### src/rtl/freelist_checkpoint_ctrl_pkg.sv
// Shared sizing and ring-pointer helpers for the free-list checkpoint controller.
// Pointers wrap modulo NUM_CP, so plain CP_LOG-bit arithmetic does the wrap.
package freelist_checkpoint_ctrl_pkg;

    localparam int NUM_CP = 8;
    localparam int CP_LOG = 3;
    localparam int FL_LOG = 7;

    typedef logic [CP_LOG-1:0] cp_ptr_t;

    function automatic cp_ptr_t ptr_inc(input cp_ptr_t p);
        return p + cp_ptr_t'(1);
    endfunction

    // Number of steps forward from 'from' to reach 'to', modulo NUM_CP.
    function automatic cp_ptr_t ptr_dist(input cp_ptr_t from, input cp_ptr_t to);
        return to - from;
    endfunction

endpackage

### src/rtl/freelist_checkpoint_ctrl_cp_squash_mask.sv
// Combinational mask of ring entries from k up to tail-1, handling wrap.
// A full ring (tail == head) squashed at its oldest entry selects every entry.
module cp_squash_mask
    import freelist_checkpoint_ctrl_pkg::*;
(
    input  cp_ptr_t           head_ptr,
    input  cp_ptr_t           tail_ptr,
    input  cp_ptr_t           k,
    output logic [NUM_CP-1:0] mask
);

    logic all_entries;

    assign all_entries = (tail_ptr == head_ptr) && (k == tail_ptr);

    always_comb begin
        mask = '0;
        for (int i = 0; i < NUM_CP; i++) begin
            if (all_entries || (ptr_dist(k, cp_ptr_t'(i)) < ptr_dist(k, tail_ptr))) begin
                mask[i] = 1'b1;
            end
        end
    end

endmodule

### src/rtl/freelist_checkpoint_ctrl.sv
// Branch checkpoint ring for the speculative free-list head pointer: allocate,
// resolve out of order, retire in order, and restore the head on mispredict.
module freelist_checkpoint_ctrl
    import freelist_checkpoint_ctrl_pkg::*;
(
    input  logic              clk,
    input  logic              reset,
    input  logic              alloc_req_i,
    input  logic [FL_LOG-1:0] alloc_head_i,
    output logic              alloc_grant_o,
    output logic [CP_LOG-1:0] alloc_id_o,
    output logic              stall_o,
    input  logic              resolve_valid_i,
    input  logic [CP_LOG-1:0] resolve_id_i,
    input  logic              resolve_mispred_i,
    input  logic              flush_i,
    output logic              cp_restore_o,
    output logic [FL_LOG-1:0] cp_head_o,
    output logic [CP_LOG:0]   occupancy_o
);

    cp_ptr_t           head_ptr;
    cp_ptr_t           tail_ptr;
    logic [CP_LOG:0]   count;
    logic [FL_LOG-1:0] snap [NUM_CP];
    logic [NUM_CP-1:0] live;
    logic [NUM_CP-1:0] done;
    logic [NUM_CP-1:0] squash;
    logic [NUM_CP-1:0] live_next;
    logic [NUM_CP-1:0] done_next;
    logic              mispred;
    logic              good_resolve;
    logic              retire;
    logic              grant;
    logic [CP_LOG:0]   count_next;

    assign mispred      = resolve_valid_i & resolve_mispred_i & live[resolve_id_i];
    assign good_resolve = resolve_valid_i & ~resolve_mispred_i & live[resolve_id_i];
    assign stall_o      = (count == (CP_LOG+1)'(NUM_CP));
    assign grant        = alloc_req_i & ~stall_o & ~flush_i & ~mispred;

    // Squashing the head itself empties the ring, so its retire must not also fire.
    assign retire = (count != '0) & done[head_ptr] & ~(mispred & (resolve_id_i == head_ptr));

    assign alloc_grant_o = grant;
    assign alloc_id_o    = tail_ptr;
    assign occupancy_o   = count;

    cp_squash_mask u_squash (
        .head_ptr (head_ptr),
        .tail_ptr (tail_ptr),
        .k        (resolve_id_i),
        .mask     (squash)
    );

    always_comb begin
        live_next = live;
        done_next = done;
        if (good_resolve) begin
            done_next[resolve_id_i] = 1'b1;
        end
        if (retire) begin
            live_next[head_ptr] = 1'b0;
            done_next[head_ptr] = 1'b0;
        end
        if (mispred) begin
            live_next = live_next & ~squash;
            done_next = done_next & ~squash;
        end
        if (grant) begin
            live_next[tail_ptr] = 1'b1;
            done_next[tail_ptr] = 1'b0;
        end
    end

    always_comb begin
        if (mispred) begin
            count_next = {1'b0, ptr_dist(head_ptr, resolve_id_i)} - (CP_LOG+1)'(retire);
        end else begin
            count_next = count + (CP_LOG+1)'(grant) - (CP_LOG+1)'(retire);
        end
    end

    always_ff @(posedge clk) begin
        if (reset) begin
            head_ptr     <= '0;
            tail_ptr     <= '0;
            count        <= '0;
            live         <= '0;
            done         <= '0;
            cp_restore_o <= 1'b0;
            cp_head_o    <= '0;
        end else if (flush_i) begin
            head_ptr     <= '0;
            tail_ptr     <= '0;
            count        <= '0;
            live         <= '0;
            done         <= '0;
            cp_restore_o <= 1'b0;
        end else begin
            live         <= live_next;
            done         <= done_next;
            count        <= count_next;
            cp_restore_o <= mispred;
            if (mispred) begin
                cp_head_o <= snap[resolve_id_i];
                tail_ptr  <= resolve_id_i;
            end else if (grant) begin
                tail_ptr  <= ptr_inc(tail_ptr);
            end
            if (retire) begin
                head_ptr <= ptr_inc(head_ptr);
            end
        end
    end

    // Snapshot storage needs no reset; an entry is only read while live.
    always_ff @(posedge clk) begin
        if (grant) begin
            snap[tail_ptr] <= alloc_head_i;
        end
    end

endmodule

### config.mk
export PLATFORM = asap7
export DESIGN_NAME = freelist_checkpoint_ctrl
export DESIGN_NICKNAME = d
export VERILOG_FILES = /design/src/rtl/freelist_checkpoint_ctrl_pkg.sv /design/src/rtl/freelist_checkpoint_ctrl_cp_squash_mask.sv /design/src/rtl/freelist_checkpoint_ctrl.sv
export SDC_FILE = /design/constraint.sdc
export NUM_CORES = 1
export LEC_CHECK = 0
export BUFFER_PORTS_ARGS = -buffer_cell BUFx2_ASAP7_75t_R
export CORE_ASPECT_RATIO = 0.6
export CORE_MARGIN = 0.5
export CORE_UTILIZATION = 55
export CORNER = TC
export CTS_BUF_LIST = BUFx16f_ASAP7_75t_R
export DETAILED_ROUTE_END_ITERATION = 10
export PLACE_DENSITY_LB_ADDON = 0.15
export SLEW_MARGIN = 15
export SYNTH_ARGS = -nofsm -noshare
export SYNTH_HDL_FRONTEND = slang
export SYNTH_HIERARCHICAL = 1
export SYNTH_MINIMUM_KEEP_SIZE = 0
export SYNTH_SLANG_ARGS = --single-unit
### constraint.sdc
# times in ps, capacitances in fF
create_clock -name clk -period 420 [get_ports clk]
set_input_delay 42 -clock clk [delete_from_list [all_inputs] [get_ports clk]]
set_output_delay 42 -clock clk [all_outputs]
set_load 2 [all_outputs]
==> impl_metrics.env, run 1 <==
export IMPL_postSynthCellCount=552
export IMPL_grt_pass1_vias=4495
export IMPL_slowest_stage="FAx1"
export IMPL_cp_num_buf_inv=4
export IMPL_power_frac_comb=0.149
export IMPL_gp_congestion=0.5949
export IMPL_p_seq_frac=0.437
export IMPL_syn_area_um2=76.20
export IMPL_rsz0062_at_grt="false"
export IMPL_dpl_cell_area_um2=77.89
export IMPL_final_util=0.6101
export IMPL_grt_max_degree=19
export IMPL_crit_required_ps=455
export IMPL_netlist_top_cells_count="90 x DFFHQNx1, 65 x NAND2x1, 60 x OA21x2"
export IMPL_drt_pass1_iter_count=4
export IMPL_wirelength_mm=1.587
export IMPL_peakVddDrop_uv=3916
export IMPL_p_leak_nw=78.11
export IMPL_fin_skew_ps=4.157
export IMPL_p_per_area_nw_per_um2=8286
export IMPL_netSwitchingPower_w=0.0001839
export IMPL_status="complete, no violations"
export IMPL_dieWidth_um=16.20
export IMPL_crit_fanout=5
export IMPL_max_freq_mhz=2498
export IMPL_syn2layout_area_growth_pct=7.865
export IMPL_synthMostInstantiatedCell="DFFHQNx1"
export IMPL_post_cts_resize_count=0
export IMPL_synth_top_area_cell="DFFHQNx1"
export IMPL_clock_root_buffer="BUFx16f"
export IMPL_drv_cap=0
export IMPL_crit_path_end_kind="flop"
export IMPL_ios=33
export IMPL_worst_pin_slew_ps=90.82
export IMPL_async_flop_share=0
export IMPL_synthTopCellsByArea="DFFHQNx1 34%, OA21x2 8.0%, NAND2x1 7.5%"
export IMPL_start_util=0.5656
export IMPL_cp_arrival_ps=435
export IMPL_syn_area_per_cell_um2=0.1380
export IMPL_cpPeakStageDelay_ps=63
export IMPL_relSlewSlack=0.7162
export IMPL_wl_per_cell_um=2.430
export IMPL_die_h_um=10.12
export IMPL_holdBufCountCts=0
export IMPL_path_cells="INVx2, INVx1, NAND2x2, FAx1, INVx1, OA22x2, OA211x2, OR3x1, AO21x1, OA33x2, INVx2"
export IMPL_timing_final_crit_share=0.9532
export IMPL_drv_slew=0
export IMPL_rows=33
export IMPL_seq_area_um2=26.24
export IMPL_report_final_hold_viol_count=0
export IMPL_cts_tree="built"
export IMPL_multi_input_area_um2=43.11
export IMPL_track_usage=0.1206
export IMPL_clock_sinks=90
export IMPL_dieArea_um2=163.8
export IMPL_crit_family="compound AO/OA/AOI/OAI gates"
export IMPL_start_kind="flop"
export IMPL_p_clk_frac=0.414
export IMPL_clk_pin_slew_ps=13
export IMPL_antenna_cells=0
export IMPL_stdcell_area_um2=82.19
export IMPL_fin_nets=602
export IMPL_finalSetupTns_ps=0
export IMPL_synth_cell_type_count=48
export IMPL_drive_gt1_frac=0.4378
export IMPL_p_sw_frac=0.2701
export IMPL_clk_latency_ps=48
export IMPL_p_int_w=0.0004970
export IMPL_synth_nets=572
export IMPL_crit_type="reg -> reg"
export IMPL_drc=0
export IMPL_fillers=665
export IMPL_min_path_type="in -> reg"
export IMPL_cts_buffer_depth=2
export IMPL_dr_total_vias=5344
export IMPL_yosys_most_used_dff="DFFHQNx1"
export IMPL_grt_pass1_wl_mm=2.435
export IMPL_drt_initial_drc_count=116
export IMPL_vias_per_cell=8.184
export IMPL_yosysSeqAreaShare=0.3444
export IMPL_drtAntennaViolNets=0
export IMPL_grt_overflow_total=0
export IMPL_numCtsBuffers=9
export IMPL_port_buffers=32
export IMPL_fin_crit_ps=400.3
export IMPL_postCtsSetupRepairBufs=0
export IMPL_dp_hpwl_mm=1.186
export IMPL_ys_ff_latch=90
export IMPL_synth_top_area_frac=0.3444
export IMPL_finalSetupViolCount=0
export IMPL_htreeDepth=3
export IMPL_core_area_um2=134.7
export IMPL_yosysWarnings=33
layer usage:
layer  vias up  wire length (um)  GRT usage
M1        1978                 -          -
M2        2994               740     0.3448
M3         350               651     0.2003
M4          22               183    0.03308
M5           0                12    0.01176
M6           0                 0          0
M7           -                 0          0
stage by stage:
stage / instances / hold WS [ps] / total power [W] / worst slack (ps)
3_3_place_gp: 637 / 58.22 / 0.0004044 / 24.79
2_1_floorplan: 552 / 52.56 / 0.0003894 / 4.812
4_1_cts: 653 / 27.73 / 0.0006823 / 24.72
6_report: 653 / 29.01 / 0.0006810 / 19.66
5_1_grt: 653 / 28.09 / 0.0006947 / 8.499
3_5_place_dp: 637 / 59.42 / 0.0004048 / 26.86
logic make-up (layout without fill, tap and decap cells):
logic type / Yosys count / in the layout / share of synthesized area
simple gates: 193 / 193 / 0.2516
compound gates: 161 / 161 / 0.2478
flops: 90 / 90 / 0.3444
buf+inv: 77 / 112 / 0.09051
xor+xnor: 21 / 21 / 0.04458
fa+ha+maj: 10 / 10 / 0.02105
registers in the layout, indices dropped and copies added (netlist names):
signal and cells:
snap 56, done 8, live 8, cp_head_o 7, occupancy_o 4, alloc_id_o 3
head_ptr 3, cp_restore_o 1
power groups by stage:
stage / Clock, W / Combinational, W / Sequential [W]
after floorplan: 0 / 0.0000877 / 0.000302
after global placement: 0 / 0.0000996 / 0.000305
after detailed placement: 0 / 0.000100 / 0.000304
after CTS: 0.000283 / 0.000101 / 0.000298
after global routing: 0.000291 / 0.000105 / 0.000299
final: 0.000282 / 0.000101 / 0.000298
cell type report:
class / count / area share
clock inverters: 7 / 0.01721
clock buffers: 9 / 0.03513
repair buffers: 61 / 0.05996
inverters: 35 / 0.02040
multi-input cells: 385 / 0.5246
flip-flops and latches: 90 / 0.3193
well taps: 66 / 0.02342
layout by cell type (no fill, tap or decap), drive strengths merged, types with 13 or more instances in the layout:
cell / instances
NOR2: 13
AND2: 28
OR2: 13
OA211: 14
OA21: 60
XNOR2: 15
AND3: 13
DFFHQN: 90
INV: 39
AO21: 27
NAND2: 72
OAI22: 16
BUF: 70
OR3: 27
final timing paths:
check	endpoint	cells past startpoint	slack, ps	startpoint
worst max-delay path	live[6]	11	20	alloc_id_o[0]
worst min-delay path	snap[2][4]	2	29	alloc_head_i[4]
worst max register to register	live[6]	11	20	alloc_id_o[0]
worst min register to register	cp_head_o[5]	1	59	cp_head_o[5]
Power figures use the tool's default switching activity.
==> run 2, diff against run 1 <==
- GPL_TIMING_DRIVEN: unset -> 0
- HOLD_SLACK_MARGIN: unset -> 2.0
==> impl_metrics.env, run 2 (synthesized netlist as in run 1, its figures left out) <==
export IMPL_grt_overflow_total=0
export IMPL_drc=0
export IMPL_clock_root_buffer="BUFx16f"
export IMPL_crit_fanout=9
export IMPL_ios=33
export IMPL_grtUsagem3=0.2152
export IMPL_dr_total_vias=5403
export IMPL_stdcell_area_um2=85.09
export IMPL_finalSetupTns_ps=0
export IMPL_relSlewSlack=0.7108
export IMPL_syn2layout_area_growth_pct=11.67
export IMPL_drv_slew=0
export IMPL_dpl_cell_area_um2=80.45
export IMPL_fin_nets=616
export IMPL_crit_required_ps=455
export IMPL_numCtsBuffers=9
export IMPL_wirelength_mm=1.679
export IMPL_layout_commonest_cell="DFFHQNx1"
export IMPL_peakVddDrop_uv=3920
export IMPL_rows=33
export IMPL_drv_cap=0
export IMPL_drt_pass1_iter_count=4
export IMPL_multi_input_area_um2=43.11
export IMPL_dieArea_um2=163.8
export IMPL_gp_congestion=0.5755
export IMPL_cts_tree="built"
export IMPL_core_area_um2=134.7
export IMPL_grt_busiest_layer="M2"
export IMPL_cts_buffer_depth=2
export IMPL_worstHoldPathCells=2
export IMPL_r2r_start="alloc_id_o[0]"
export IMPL_cp_arrival_ps=439
export IMPL_grt_pass1_vias=4737
export IMPL_wl_per_cell_um=2.517
export IMPL_reg2reg_depth=12
export IMPL_crit_path_end_kind="flop"
export IMPL_finalSetupViolCount=0
export IMPL_use_m4=0.04986
export IMPL_antenna_cells=0
export IMPL_reg_top3="snap: 56 flops, done: 8 flops, live: 8 flops"
export IMPL_report_final_hold_viol_count=0
export IMPL_start_util=0.5656
export IMPL_drt_initial_drc_count=117
export IMPL_grt_pass1_wl_mm=2.580
export IMPL_drive_gt1_frac=0.4542
export IMPL_start_kind="flop"
export IMPL_fillers=697
export IMPL_whs_endpoint="snap[1][0]"
export IMPL_port_buffers=31
export IMPL_dp_hpwl_mm=1.255
export IMPL_grtUsagem2=0.3519
export IMPL_total_power_w=0.0007017
export IMPL_die_h_um=10.12
export IMPL_clock_sinks=90
export IMPL_min_path_type="in -> reg"
export IMPL_grt_max_degree=17
export IMPL_htreeDepth=3
export IMPL_drtAntennaViolNets=0
export IMPL_fin_crit_ps=404.4
export IMPL_largest_reg_flops=56
export IMPL_p_per_area_nw_per_um2=8247
export IMPL_fin_skew_ps=4.797
export IMPL_worst_pin_slew_ps=92.54
export IMPL_dieWidth_um=16.20
export IMPL_max_freq_mhz=2473
export IMPL_worst_hold_startpoint="alloc_head_i[0]"
export IMPL_vias_per_cell=8.100
export IMPL_dp_slack_ps=-17.96
export IMPL_clk_latency_ps=49
export IMPL_layout_setup_ws_ps=15.58
export IMPL_p_leak_nw=86.11
export IMPL_track_usage=0.1295
export IMPL_seq_area_um2=26.24
export IMPL_rrSetupSlack_ps=16
export IMPL_final_util=0.6316
export IMPL_clk_pin_slew_ps=15
export IMPL_rsz0062_at_grt="false"
export IMPL_regMostFlops="snap"
export IMPL_r2r_end="live[2]"
export IMPL_crit_type="reg -> reg"
export IMPL_final_cell_mix="90 x DFFHQNx1, 64 x NAND2x1, 60 x OA21x2, 47 x BUFx2"
export IMPL_timing_final_crit_share=0.9629
export IMPL_status="complete, no violations"
[run 2: changes by cell type in the layout (fill, tap and decap cells not counted), sizes merged]
cell and delta:
BUF +16, INV -1, CKINVDC -1
[run 2: stage by stage]
stage	std cells	hold WS (ps)
global route	667	30.76
finish	667	30.72
floorplan	552	52.56
global placement	649	58.39
detailed placement	649	59.27
CTS	667	29.07
[run 2: worst max-delay path by stage]
stage	slack, ps	cells past startpoint	startpoint	end
after global placement	-9	12	alloc_id_o[0]	live[2]
after global routing	2	12	alloc_id_o[0]	live[2]
after floorplan	5	12	alloc_id_o[0]	live[2]
after CTS	0.9	12	alloc_id_o[0]	live[2]
final	16	12	alloc_id_o[0]	live[2]
after detailed placement	-18	12	alloc_id_o[0]	live[2]
[run 2: metal layers]
metal  wire length (um)  vias up
M2                  715     2977
M1                    -     2006
M5                   16        2
M7                    0        -
M3                  686      392
M4                  258       26
M6                    2        0
[run 2: timing repair]
item / CTS / global route
gates resized for setup: 1 / 4
pin swaps: 1 / 1
hold buffers: 0 / 0
setup endpoints to repair: 6 / 7
setup buffers: 2 / 0
[run 2: layout make-up]
cell class                      count  share of cell area
Sequential cell                    90              0.3084
Tap cell                           66             0.02262
Timing Repair Buffer               33             0.02862
Inverter                           35             0.02039
Clock buffer                       11             0.04147
Multi-Input combinational cell    385              0.5067
Buffer                             42             0.06169
Clock inverter                      5             0.01011
[run 2: power by group]
group | internal [W] | switching, W | total [W]
Sequential | 0.000283 | 0.0000139 | 0.000297
Clock | 0.000185 | 0.000113 | 0.000299
Combinational | 0.0000572 | 0.0000489 | 0.000106
[run 2: worst max-delay path, cell delays in order (launching register included)]
cell and delay (ps):
DFFHQNx1 48, BUFx3 29, INVx4 17, INVx2 14, NAND2x2 20, FAx1 56
INVx1 29, OA22x2 35, OA211x2 32, OR3x1 30, AO21x1 27, OA33x2 43
INVx2 8
==> run 3, diff against run 2 <==
- CTS_CLUSTER_SIZE: unset -> 20
- REMOVE_ABC_BUFFERS: unset -> 1
==> impl_metrics.env, run 3 (synthesized netlist as in run 1, its figures left out) <==
export IMPL_status="complete, no violations"
export IMPL_finalSetupViolCount=0
export IMPL_clock_root_buffer="BUFx16f"
export IMPL_dr_total_vias=5323
export IMPL_clk_pin_slew_ps=14
export IMPL_reg_top3="snap: 56 flops, done: 8 flops, live: 8 flops"
export IMPL_clock_sinks=90
export IMPL_fin_skew_ps=4.216
export IMPL_r2r_start="alloc_id_o[0]"
export IMPL_grt_pass1_vias=4716
export IMPL_crit_required_ps=456
export IMPL_drv_slew=0
export IMPL_crit_top_cell="INVx2"
export IMPL_die_h_um=10.12
export IMPL_cts_buffer_depth=2
export IMPL_core_area_um2=134.7
export IMPL_grt_max_degree=30
export IMPL_wl_per_cell_um=2.533
export IMPL_worst_hold_startpoint="alloc_head_i[6]"
export IMPL_min_path_type="in -> reg"
export IMPL_dp_hpwl_mm=1.092
export IMPL_htreeDepth=3
export IMPL_final_cell_mix="88 x DFFHQNx1, 64 x NAND2x1, 60 x OA21x2, 29 x BUFx2"
export IMPL_rrSetupSlack_ps=11
export IMPL_fin_nets=587
export IMPL_p_leak_nw=77.66
export IMPL_dieArea_um2=163.8
export IMPL_rows=33
export IMPL_regMostFlops="snap"
export IMPL_crit_type="reg -> reg"
export IMPL_worst_pin_slew_ps=194.7
export IMPL_antenna_cells=0
export IMPL_cts_tree="built"
export IMPL_wirelength_mm=1.616
export IMPL_dieWidth_um=16.20
export IMPL_syn2layout_area_growth_pct=6.736
export IMPL_grt_pass1_wl_mm=2.508
export IMPL_start_util=0.5656
export IMPL_crit_fanout=6
export IMPL_ios=33
export IMPL_numCtsBuffers=9
export IMPL_worstHoldPathCells=2
export IMPL_fin_cells=638
export IMPL_drtAntennaViolNets=0
export IMPL_layout_setup_ws_ps=10.75
export IMPL_largest_reg_flops=56
export IMPL_slowest_stage="DFFHQNx2"
export IMPL_fin_crit_ps=409.2
export IMPL_wl_m3_um=679
export IMPL_dp_slack_ps=-118.5
export IMPL_crit_path_end_kind="flop"
export IMPL_vias_per_cell=8.343
export IMPL_drc=0
export IMPL_p_per_area_nw_per_um2=8503
export IMPL_peakVddDrop_uv=3880
export IMPL_wl_m4_um=204
export IMPL_rsz0062_at_grt="false"
export IMPL_drt_initial_drc_count=145
export IMPL_whs_endpoint="snap[6][6]"
export IMPL_start_kind="flop"
export IMPL_reg2reg_depth=11
export IMPL_cp_arrival_ps=445
export IMPL_cpPeakStageDelay_ps=67
export IMPL_wl_m2_um=711
export IMPL_grt_overflow_total=0
export IMPL_report_final_hold_viol_count=0
export IMPL_gp_congestion=0.6040
export IMPL_relSlewSlack=0.3915
export IMPL_path_cells="INVx4, INVx2, NAND2x2, FAx1, INVx1, OA22x2, OA211x2, OR3x1, AO21x1, OA33x2, INVx2"
export IMPL_r2r_end="live[6]"
export IMPL_drive_gt1_frac=0.4423
export IMPL_drt_pass1_iter_count=4
export IMPL_drv_cap=0
export IMPL_port_buffers=32
export IMPL_dp_cells=608
export IMPL_timing_final_crit_share=0.9744
export IMPL_track_usage=0.1242
export IMPL_clk_latency_ps=49
export IMPL_layout_commonest_cell="DFFHQNx1"
export IMPL_max_freq_mhz=2444
-- run 3: changes by cell type in the layout (fill, tap and decap cells not counted), moves of 3 or more --
cell     before  now
OR5x1         6    0
BUFx3         9   12
OR5x2         0    6
INVx2        10    7
BUFx6f       13    4
BUFx12f       6    0
BUFx2        47   29
-- run 3: through the flow --
step	area (um^2)	setup TNS [ps]	power [W]	util	hold WS, ps
2_1_floorplan	70.96	-113.5	0.0003800	-	37.69
3_3_place_gp	75.22	-7552	0.0003995	0.5583	58.31
3_5_place_dp	75.22	-7821	0.0004006	0.5583	58.45
4_1_cts	80.98	0	0.0006903	0.6011	25.95
5_1_grt	81.33	0	0.0007043	0.6037	28.68
6_report	81.33	0	0.0006915	0.6037	28.41
-- run 3: report_power, final --
| group | leakage (nW) | total (W) | internal [W] | switching (W) |
|---|---|---|---|---|
| logic | 51.8 | 0.000101 | 0.0000536 | 0.0000472 |
| clock network | 5.95 | 0.000294 | 0.000173 | 0.000120 |
| registers | 19.9 | 0.000297 | 0.000283 | 0.0000142 |
-- run 3: worst max-delay path by stage --
stage                         start    endpoint  cells past startpoint
finish                alloc_id_o[0]     live[6]                     11
global route          alloc_id_o[0]     live[2]                     11
CTS                   alloc_id_o[1]     live[6]                     10
detailed placement  resolve_id_i[1]  snap[7][0]                      8
global placement    resolve_id_i[1]  snap[5][4]                      8
floorplan             alloc_id_o[0]     live[6]                     11
-- run 3: area by class of cell --
type	instances	area, um^2
Clock buffer	10	3.208
Clock inverter	6	1.079
Fill cell	686	53.39
Inverter	35	1.750
Multi-Input combinational cell	386	43.35
Sequential cell	90	26.27
Tap cell	66	1.925
Timing Repair Buffer	45	3.747
-- run 3: layer usage --
metal,vias to the layer above,global-route usage,share of wire
M3,406,0.2109,0.42
M2,2926,0.3330,0.44
M6,0,0,0
M4,44,0.04578,0.13
M7,-,0,0
M1,1947,-,-
M5,0,0.01803,0.013
-- run 3: critical path: cells and delay by family, from the launching register on --
kind	cells	cell delay (ps)
and+or+nand+nor	2	54
adders and majority gates	1	62
buffers and inverters	4	70
AOI/OAI and AO/OA	4	143
DFF	1	67
-- run 3: what timing repair did --
item | in CTS | in global routing
hold buffers | 0 | 0
pin swaps | 3 | 2
cloned | 1 | 0
setup endpoints to repair | 76 | 38
setup buffers | 10 | 3
resized for setup | 14 | 6
